### config.mk
export PLATFORM = ihp-sg13g2
export DESIGN_NAME = dev_bridge_ctrl
export DESIGN_NICKNAME = d
export VERILOG_FILES = /design/src/rtl/dev_bridge_ctrl.sv
export SDC_FILE = /design/constraint.sdc
export NUM_CORES = 1
export LEC_CHECK = 0
export ABC_AREA = 1
export BUFFER_PORTS_ARGS = -buffer_cell sg13g2_buf_2
export CORE_ASPECT_RATIO = 1.2
export CORE_MARGIN = 20
export CORE_UTILIZATION = 25
export CTS_CLUSTER_SIZE = 6
export DETAILED_ROUTE_END_ITERATION = 8
export PLACE_DENSITY_LB_ADDON = 0.1
export RECOVER_POWER = 100
export SLEW_MARGIN = 20
export SYNTH_ARGS = -nofsm -noshare
export SYNTH_HDL_FRONTEND = slang
export SYNTH_SLANG_ARGS = --single-unit
### constraint.sdc
create_clock -name clk -period 2.8 [get_ports clk]
set_input_delay 0.28 -clock clk [delete_from_list [all_inputs] [get_ports clk]]
set_output_delay 0.28 -clock clk [all_outputs]
set_load 0.03 [all_outputs]
### src/rtl/dev_bridge_ctrl.sv
// rtl/dev_bridge_ctrl.sv - M-stage load/store bridge to two memory-mapped devices
//
// Purpose: decodes the M-stage data address against two device windows,
// latches the access, strobes the selected device until it reports Ready,
// stalls the pipeline meanwhile and returns registered read data.
//
// Optional feature macro: DEV_TIMEOUT_EN (BUSY timeout with BusErr pulse).
//
// Ports:
//   clk, reset                 clock, asynchronous active-high reset
//   Req, We, Addr, WData       M-stage access request (We=1 store)
//   Flush                      kills the M-stage request while IDLE
//   HitDev                     combinational window decode of Addr
//   Dev0_Sel, Dev1_Sel         device strobes (BUSY only)
//   Dev_Addr, Dev_WData        latched address / store data
//   Dev_We                     latched write enable, qualified by BUSY
//   Dev0_Ready, Dev1_Ready     device completion
//   Dev0_RData, Dev1_RData     device read data
//   RData                      registered load data
//   Stall                      pipeline freeze at and before M
//   BusErr                     one-cycle access-failure pulse (DONE)

module dev_bridge_ctrl #(
    parameter int unsigned TIMEOUT = 16
) (
    input  logic        clk,
    input  logic        reset,
    input  logic        Req,
    input  logic        We,
    input  logic [31:0] Addr,
    input  logic [31:0] WData,
    input  logic        Flush,
    output logic        HitDev,
    output logic        Dev0_Sel,
    output logic        Dev1_Sel,
    output logic [31:0] Dev_Addr,
    output logic [31:0] Dev_WData,
    output logic        Dev_We,
    input  logic        Dev0_Ready,
    input  logic        Dev1_Ready,
    input  logic [31:0] Dev0_RData,
    input  logic [31:0] Dev1_RData,
    output logic [31:0] RData,
    output logic        Stall,
    output logic        BusErr
);

    typedef enum logic [1:0] {
        IDLE = 2'd0,
        BUSY = 2'd1,
        DONE = 2'd2
    } state_t;

    localparam logic [7:0] TMO_LAST = 8'(TIMEOUT - 1);

    state_t      state_q, state_d;
    logic [31:0] addr_q, addr_d;
    logic [31:0] wdata_q, wdata_d;
    logic        we_q, we_d;
    logic        idx_q, idx_d;
    logic [31:0] rdata_q, rdata_d;

    logic        hit0, hit1;
    logic        start;
    logic        busy;
    logic        ready_sel;
    logic [31:0] rdata_sel;

    // Each window is 12 bytes (three words) at the bottom of a 16-byte slot.
    assign hit0   = (Addr[31:4] == 28'h00007F0) && (Addr[3:0] <= 4'hB);
    assign hit1   = (Addr[31:4] == 28'h00007F1) && (Addr[3:0] <= 4'hB);
    assign HitDev = hit0 | hit1;

    assign start = (state_q == IDLE) && Req && HitDev && !Flush;
    assign busy  = (state_q == BUSY);

    // Only the latched device is listened to; the other one's Ready is ignored.
    assign ready_sel = idx_q ? Dev1_Ready : Dev0_Ready;
    assign rdata_sel = idx_q ? Dev1_RData : Dev0_RData;

`ifdef DEV_TIMEOUT_EN
    logic [7:0] cnt_q, cnt_d;
    logic       buserr_q, buserr_d;
`else
    logic       unused_tmo;
    assign unused_tmo = ^TMO_LAST;
`endif

    always_comb begin
        state_d  = state_q;
        addr_d   = addr_q;
        wdata_d  = wdata_q;
        we_d     = we_q;
        idx_d    = idx_q;
        rdata_d  = rdata_q;
`ifdef DEV_TIMEOUT_EN
        cnt_d    = cnt_q;
        buserr_d = 1'b0;
`endif
        case (state_q)
            IDLE: begin
                if (start) begin
                    state_d = BUSY;
                    addr_d  = Addr;
                    wdata_d = WData;
                    we_d    = We;
                    idx_d   = hit1;
`ifdef DEV_TIMEOUT_EN
                    cnt_d   = 8'd0;
`endif
                end
            end
            BUSY: begin
                // Flush is deliberately not looked at here: a started device
                // access always runs to completion.
                if (ready_sel) begin
                    state_d = DONE;
                    if (!we_q) begin
                        rdata_d = rdata_sel;
                    end
`ifdef DEV_TIMEOUT_EN
                end else if (cnt_q == TMO_LAST) begin
                    state_d  = DONE;
                    buserr_d = 1'b1;
                    if (!we_q) begin
                        rdata_d = 32'd0;
                    end
                end else begin
                    cnt_d = cnt_q + 8'd1;
`endif
                end
            end
            DONE: begin
                state_d = IDLE;
            end
            default: begin
                state_d = IDLE;
            end
        endcase
    end

    always_ff @(posedge clk or posedge reset) begin
        if (reset) begin
            state_q  <= IDLE;
            addr_q   <= 32'd0;
            wdata_q  <= 32'd0;
            we_q     <= 1'b0;
            idx_q    <= 1'b0;
            rdata_q  <= 32'd0;
`ifdef DEV_TIMEOUT_EN
            cnt_q    <= 8'd0;
            buserr_q <= 1'b0;
`endif
        end else begin
            state_q  <= state_d;
            addr_q   <= addr_d;
            wdata_q  <= wdata_d;
            we_q     <= we_d;
            idx_q    <= idx_d;
            rdata_q  <= rdata_d;
`ifdef DEV_TIMEOUT_EN
            cnt_q    <= cnt_d;
            buserr_q <= buserr_d;
`endif
        end
    end

    assign Dev0_Sel  = busy && !idx_q;
    assign Dev1_Sel  = busy && idx_q;
    assign Dev_Addr  = addr_q;
    assign Dev_WData = wdata_q;
    assign Dev_We    = busy && we_q;
    assign RData     = rdata_q;
    assign Stall     = start || busy;

`ifdef DEV_TIMEOUT_EN
    assign BusErr = buserr_q;
`else
    assign BusErr = 1'b0;
`endif

endmodule

==> results of run 1 <==
[cell type report]
class	count	area [um2]	share of cell area
flip-flops and latches	100	4900	0.451
multi-input cells	327	2690	0.247
repair buffers	293	2370	0.218
clock buffers	17	749	0.0691
inverters	14	76.2	0.00702
clock inverters	12	65.3	0.00602
tie cells	1	7.26	0.000669
[registers in the layout, summed over array words and instances, names as in the netlist]
signal / count
Dev_WData: 32
RData: 32
state_q: 2
we_q: 1
Dev_Addr: 32
idx_q: 1
[per-layer routing]
| layer | global-route usage | up-vias |
|---|---|---|
| Metal2 | 0.134 | 1759 |
| Metal3 | 0.114 | 22 |
| Metal1 | - | 2162 |
| Metal4 | 0 | 0 |
| Metal5 | 0 | - |
[worst reg2reg max path: cells and delay by family (launching register included)]
kind / cells / stage delay (ns)
simple gates: 4 / 0.84
buf+inv: 3 / 0.56
flops: 1 / 0.17
[Yosys cell counts]
library cell  count
dfrbpq_1        100
nand2_1          98
nor2_1           58
nand2b_1         40
nand3_1          39
a21oi_1          33
o21ai_1          33
and2_1           20
buf_1            16
inv_1            14
buf_2             8
buf_4             6
nor3_1            2
nand2_2           1
nor2_2            1
nor2b_1           1
nor4_2            1
tielo             1
[power by group]
| part | total, W | internal (W) | switching [W] |
|---|---|---|---|
| clock network | 0.00131 | 0.000868 | 0.000438 |
| registers | 0.00200 | 0.00199 | 0.0000150 |
| logic | 0.000232 | 0.0000943 | 0.000138 |
| total | 0.00354 | 0.00295 | 0.000591 |
[stage by stage]
step | setup WS (ns) | power (W)
after global routing | 0.502 | 0.00365
after CTS | 1.07 | 0.00359
final | 0.853 | 0.00354
after floorplan | 0.590 | 0.00214
after global placement | 1.11 | 0.00226
after detailed placement | 1.06 | 0.00227
[logic make-up after synthesis]
group | Yosys count
other | 1
flip-flops | 100
AO/OA/AOI/OAI | 66
AND/OR/NAND/NOR | 261
buffers and inverters | 44
[how the worst max path moves through the flow]
stage | to | slack [ns] | cells after the start
final | Stall | 0.85 | 5
after global routing | Stall | 0.50 | 5
after CTS | Stall | 1.07 | 5
after detailed placement | Dev_WData[28]$_DFFE_PP0P_ | 1.06 | 11
after global placement | Dev_WData[22]$_DFFE_PP0P_ | 1.11 | 13
after floorplan | Dev_Addr[0]$_DFFE_PP0P_ | 0.59 | 1
==> flow_summary.toml, run 1 <==
[pwr]
leakagePower_nw = 1290
vdd_drop_max_v = 0.00419
power_density_nw_per_um2 = 326

[clock_tree]
cts_tree = "done"
post-cts-setup-buffers = 0
clk_pin_slew_ns = 0.03
holdBufCountCts = 0
cts.sinks = 100
h-tree-depth = 4
cts-buffers-inserted = 17
cts-root-buf = "buf_8"
cts_buffer_depth = 2
clock_latency_ns = 0.30
cts_resized = 0

[run]
drv_cap = 0

[sta]
rsz0062_at_grt = "no"
whs_ns = 0.152
tightest_slew_ns = 0.561
finalClockSkew_ns = 0.00368
min_period_ns = 1.95
max_freq_ghz = 0.514
period_share = 0.695
hold_violations = 0
drv_fanout = 1
setup_tns_ns = 0
setup_viol = 0
drv_slew = 0
slew_headroom = 0.776

[drt]
wl_metal3_mm = 11.3
wl_metal2_mm = 10.2
drt-pass1-iter-count = 4
wl_metal4_um = 105
vias = 3943
wl_per_cell_um = 28.4
viasPerCell = 5.16
totalWireLength_mm = 21.7
postRouteAntennaNets = 0
drc = 0
first_iter_violations = 108
top_layer = "Metal4"

[setup_path]
endpoint_kind = "output pin"
critPathMaxFanout = 7
critPathLaunch = "state_q[1]$_DFFE_PP0P_"
r2r-start = "state_q[1]$_DFFE_PP0P_"
path_delay_family = "simple AND/OR/NAND/NOR gates"
worst_r2r_endpoint = "Dev_WData[22]$_DFFE_PP0P_"
r2r_slack_ns = 1.11
slowest_delay_ns = 0.48
cp_slowest_cell = "nor4_1"
crit_type = "reg -> out"
reg2reg_depth = 7
cp-start-kind = "flop"
cp.buffers_inverters = 2
cp.required_ns = 2.52
arrival_ns = 1.67
crit_chain = "nor4_1 > nand2_1 > buf_1 > nand2_1 > buf_1"

[global_route]
grt_antenna_before_repair = 0
grt_overflow_total = 0
grt_usage = 0.0616
grt_pass1_vias = 4430
grt_max_degree = 17
grt_first_pass_wirelength_mm = 32.2

[min_path]
hp-start = "WData[0]"
whs_endpoint = "Dev_WData[0]$_DFFE_PP0P_"
hp-class = "in -> reg"
worstHoldPathCells = 3

[yosys]
yosysTopAreaCellShare = 0.616
synth_area_leaders = "dfrbpq_1 (62%), nand2_1 (8.9%), nor2_1 (5.3%)"
ys_ff_latch = 100
synth_xor_area_frac = 0
synth_cells = 472
synth_seq_area_share = 0.616
synth-compound-area-share = 0.0752
ys.warnings.count = 1
ys_types = 18
syn_area_per_cell_um2 = 16.9
syn_area_um2 = 7960
yosys.area.top_type = "dfrbpq_1"
synth_comb_area_leader = "simple AND/OR/NAND/NOR gates"
synth_nets = 607
synthSimpleGateAreaFrac = 0.264
synthMuxAreaShare = 0

[final_layout]
final_common_cell = "buf_1"
instances_no_fill = 764
fillers = 2040
final_nets = 889
drive_above_1_share = 0.199
postLayoutCoreUtil = 0.354
area_growth_syn_to_layout_pct = 36.4
design_area_um2 = 10900
antennaDiodeCount = 0
final_cell_mix = "buf_1 (159), buf_2 (134), dfrbpq_1 (100)"

[place]
dp_hpwl_mm = 18.2
place.detailed.instances = 735
numPortBuffers = 235
place_area_um2 = 10200
gp_congestion = 0.618

[floorplanning]
start_util = 0.260
dieArea_um2 = 47800
tap_cells = 0
die_w_um = 203
fp.dieH_um = 235
rows = 50
core-area_um2 = 30700
boundaryPins = 237

[run_status]
violations = "fanout limit"
outcome = "complete, but fails checks"
No activity file was read; power rests on OpenSTA's default activity.
==> inputs of run 2 (changes only) <==
clock period = 1.7 ns   (was 2.8 ns; I/O delays follow)
==> flow_summary.toml, run 2 (synthesis gave the netlist of run 1 again) <==
[clock_tree]
clock_latency_ns = 0.31
h-tree-depth = 4
cts_tree = "done"
clk_pin_slew_ns = 0.03
cts-root-buf = "buf_8"
cts.sinks = 100
cts-buffers-inserted = 17
cts_buffer_depth = 2

[setup_path]
crit_type = "reg -> out"
endpoint_kind = "output pin"
critPathMaxFanout = 5
cp.required_ns = 1.53
r2r_slack_ns = 0.34
cp_slowest_cell = "nor4_2"
cp-start-kind = "flop"
slowest_delay_ns = 0.29
arrival_ns = 1.29
crit_chain = "nor4_2 > nand2_2 > buf_1 > nand2_1 > buf_2"

[run_status]
outcome = "complete, but fails checks"
violations = "fanout limit"

[floorplanning]
start_util = 0.260
boundaryPins = 237
rows = 50
dieArea_um2 = 47800
fp.dieH_um = 235
core-area_um2 = 30700
tap_cells = 0
die_w_um = 203

[drt]
wl_metal4_um = 12
wl_metal2_mm = 10.3
postRouteAntennaNets = 0
first_iter_violations = 102
viasPerCell = 5.06
totalWireLength_mm = 21.6
wl_per_cell_um = 27.6
drt-pass1-iter-count = 4
drc = 0
wl_metal3_mm = 11.3
vias = 3960

[global_route]
grt_overflow_total = 0
grt_usage = 0.0616
grt_pass1_vias = 4487
grt_max_degree = 17
grt_first_pass_wirelength_mm = 32.2
grt_antenna_before_repair = 0

[final_layout]
final_nets = 908
final_common_cell = "buf_1"
postLayoutCoreUtil = 0.363
antennaDiodeCount = 0
multi_input_area_um2 = 2710
fillers = 2039
design_area_um2 = 11100
final_cell_mix = "buf_1 (163), buf_2 (137), dfrbpq_1 (100)"
drive_above_1_share = 0.202
register_area_um2 = 4900
area_growth_syn_to_layout_pct = 39.8

[sta]
hold_violations = 0
whs_ns = 0.0414
finalClockSkew_ns = 0.0122
min_period_ns = 1.46
setup_viol = 0
drv_fanout = 1
rsz0062_at_grt = "no"
period_share = 0.861
tightest_slew_ns = 0.297
max_freq_ghz = 0.683
drv_slew = 0
slew_headroom = 0.882
setup_tns_ns = 0

[run]
drv_cap = 0

[place]
place_area_um2 = 10300
dp_hpwl_mm = 18.2
gp_congestion = 0.617
numPortBuffers = 235

[pwr]
vdd_drop_max_v = 0.00659
power_density_nw_per_um2 = 526
leakagePower_nw = 1270

[min_path]
hp-class = "in -> reg"
-- run 2: cell count changes in the layout (fill, tap and decap cells not counted), sizes merged --
cell | before | now
buf | 310 | 317
dlygate4sd3 | 0 | 12
-- run 2: what timing repair did --
item / in CTS / in global routing
setup endpoints to repair: 0 / 6
setup buffers: 0 / 0
hold buffers: 0 / 12
hold endpoints to repair: 0 / 12
resized for setup: 0 / 1
-- run 2: final timing paths --
check,start,endpoint,depth (start not counted)
max in group asynchronous,reset,Dev_WData[16]$_DFFE_PP0P_,4
hold reg to reg,Dev_Addr[17]$_DFFE_PP0P_,Dev_Addr[17]$_DFFE_PP0P_,1
setup reg to reg,idx_q$_DFFE_PP0P_,RData[29]$_DFFE_PP0P_,7
min in group asynchronous,reset,Dev_Addr[31]$_DFFE_PP0P_,2
hold / removal,WData[7],Dev_WData[7]$_DFFE_PP0P_,3
setup / recovery,state_q[1]$_DFFE_PP0P_,Stall,5
-- run 2: area by class of cell --
type | count | share of cell area
Inverter | 14 | 0.00685
Timing Repair Buffer | 312 | 0.236
Clock inverter | 12 | 0.00587
Tie cell | 1 | 0.000652
Clock buffer | 17 | 0.0674
Sequential cell | 100 | 0.440
Multi-Input combinational cell | 327 | 0.243
-- run 2: stage by stage --
stage          instances  setup WS (ns)  total power [W]
2_1_floorplan        472          0.448          0.00351
3_3_place_gp         742          0.179          0.00373
3_5_place_dp         742          0.165          0.00374
4_1_cts              771          0.158          0.00591
5_1_grt              783         0.0461          0.00606
6_report             783          0.237          0.00585
-- run 2: metal layers --
metal   vias to the layer above  GRT usage  part of all wire
Metal1                     2202          -                 -
Metal2                     1750      0.135              0.48
Metal3                        8      0.113              0.52
Metal4                        0          0           0.00056
Metal5                        -          0                 0
-- run 2: critical path, delay by kind of cell, from the launching register on --
| family | cells | cell delay (ns) |
|---|---|---|
| AND/OR/NAND/NOR | 3 | 0.52 |
| flip-flops | 1 | 0.18 |
| buffers and inverters | 2 | 0.29 |
-- run 2: power by group --
group	switching (W)	internal (W)
combinational	0.000234	0.000171
sequential	0.0000245	0.00327
clock	0.000716	0.00143
total	0.000974	0.00487
==> inputs of run 3 (changes only) <==
==> constraint.sdc (replaced) <==
create_clock -name clk -period 1.3 [get_ports clk]
set_input_delay 0.195 -clock clk [delete_from_list [all_inputs] [get_ports clk]]
set_output_delay 0.195 -clock clk [all_outputs]
set_load 0.03 [all_outputs]
==> flow_summary.toml, run 3 (synthesis gave the netlist of run 1 again) <==
[clock_tree]
cts_buffer_depth = 2
clk_pin_slew_ns = 0.03
cts-buffers-inserted = 17
cts_tree = "done"
holdBufCountCts = 0
clock_latency_ns = 0.30
cts.sinks = 100
cts-root-buf = "buf_8"
h-tree-depth = 4

[drt]
vias = 3981
wl_metal3_mm = 11.3
viasPerCell = 5.07
drt-pass1-iter-count = 4
wl_per_cell_um = 27.7
postRouteAntennaNets = 0
totalWireLength_mm = 21.8
top_layer = "Metal5"
drc = 0
first_iter_violations = 108
wl_metal2_mm = 10.4
wl_metal4_um = 49

[sta]
max_freq_ghz = 0.838
finalClockSkew_ns = 0.00467
drv_slew = 0
min_period_ns = 1.19
setup_viol = 0
drv_fanout = 1
whs_ns = 0.0663
hold_violations = 0
slew_headroom = 0.898
period_share = 0.918
tightest_slew_ns = 0.257

[setup_path]
crit_type = "reg -> out"
r2r-start = "state_q[1]$_DFFE_PP0P_"
cp-start-kind = "flop"
r2r_slack_ns = 0.19
endpoint_kind = "output pin"
worst_r2r_endpoint = "Dev_WData[5]$_DFFE_PP0P_"
cp.required_ns = 1.11
reg2reg_depth = 7
critPathMaxFanout = 4
arrival_ns = 1.00

[global_route]
grt_first_pass_wirelength_mm = 32.4
grt_pass1_vias = 4429
grt_overflow_total = 0
grt_antenna_before_repair = 0
grt_usage = 0.0618
grt_max_degree = 17

[pwr]
leakagePower_nw = 1270
vdd_drop_max_v = 0.0102
power_density_nw_per_um2 = 684

[final_layout]
final_cell_mix = "buf_1 (162), buf_2 (145), dfrbpq_1 (100)"
design_area_um2 = 11100
drive_above_1_share = 0.220
final_nets = 910
antennaDiodeCount = 0
final_common_cell = "buf_1"
fillers = 2032
area_growth_syn_to_layout_pct = 40.0

[place]
numPortBuffers = 235
gp_congestion = 0.614
dp_hpwl_mm = 18.4
place_area_um2 = 10500

[min_path]
whs_endpoint = "Dev_WData[2]$_DFFE_PP0P_"
hp-start = "WData[2]"
hp-class = "in -> reg"
worstHoldPathCells = 3

[run_status]
violations = "fanout limit"
outcome = "complete, but fails checks"

[floorplanning]
boundaryPins = 237
start_util = 0.260
fp.dieH_um = 235
die_w_um = 203
rows = 50
tap_cells = 0
dieArea_um2 = 47800
core-area_um2 = 30700

[run]
drv_cap = 0
[run 3: changes by cell type in the layout (fill, tap and decap cells not counted), sizes merged]
| cell | previous run | this run |
|---|---|---|
| dlygate4sd3 | 12 | 0 |
| buf | 317 | 331 |
[run 3: worst max path at each step]
| stage | start | endpoint | slack [ns] | cells after the start |
|---|---|---|---|---|
| final | state_q[1]$_DFFE_PP0P_ | Stall | 0.11 | 5 |
| after global routing | state_q[1]$_DFFE_PP0P_ | Stall | -0.006 | 5 |
| after CTS | state_q[1]$_DFFE_PP0P_ | Stall | 0.006 | 5 |
| after detailed placement | Dev1_Ready | RData[11]$_DFFE_PP0P_ | 0.003 | 9 |
| after global placement | Dev1_Ready | RData[10]$_DFFE_PP0P_ | 0.03 | 9 |
| after floorplan | reset | Dev_Addr[0]$_DFFE_PP0P_ | 0.02 | 1 |
[run 3: stage by stage]
step	TNS [ns]	power (W)	std cells	worst slack (ns)	util
5_1_grt	-0.00583	0.00787	785	-0.00583	0.363
3_3_place_gp	0	0.00489	753	0.0256	0.342
2_1_floorplan	0	0.00459	472	0.0228	-
4_1_cts	0	0.00773	783	0.00646	0.369
6_report	0	0.00762	785	0.107	0.363
3_5_place_dp	0	0.00489	753	0.00252	0.342
[run 3: repair_timing]
action	4_1_cts	5_1_grt
endpoints found under the setup margin	1	35
setup buffers	1	2
pin swaps	1	1
gates resized for setup	0	6
[run 3: critical path, cell delays in order (launching register included)]
cell	delay (ns)
dfrbpq_1	0.18
nor4_2	0.16
buf_8	0.12
nand2_2	0.07
nand2_1	0.07
buf_8	0.09
[run 3: area by class of cell]
| class | count | area, um2 | share of cell area |
|---|---|---|---|
| Timing Repair Buffer | 314 | 2640 | 0.237 |
| Tie cell | 1 | 7.26 | 0.000651 |
| Clock inverter | 12 | 65.3 | 0.00586 |
| Sequential cell | 100 | 4900 | 0.440 |
| Inverter | 14 | 76.2 | 0.00684 |
| Multi-Input combinational cell | 327 | 2710 | 0.243 |
| Clock buffer | 17 | 749 | 0.0673 |
[run 3: where the power goes]
| group | switching, W | internal, W |
|---|---|---|
| registers | 0.0000333 | 0.00428 |
| logic | 0.000300 | 0.000209 |
| clock network | 0.000930 | 0.00187 |
[run 3: metal layers]
| metal | GRT usage | vias up |
|---|---|---|
| Metal4 | 0 | 2 |
| Metal1 | - | 2216 |
| Metal2 | 0.136 | 1747 |
| Metal5 | 0 | - |
| Metal3 | 0.113 | 16 |
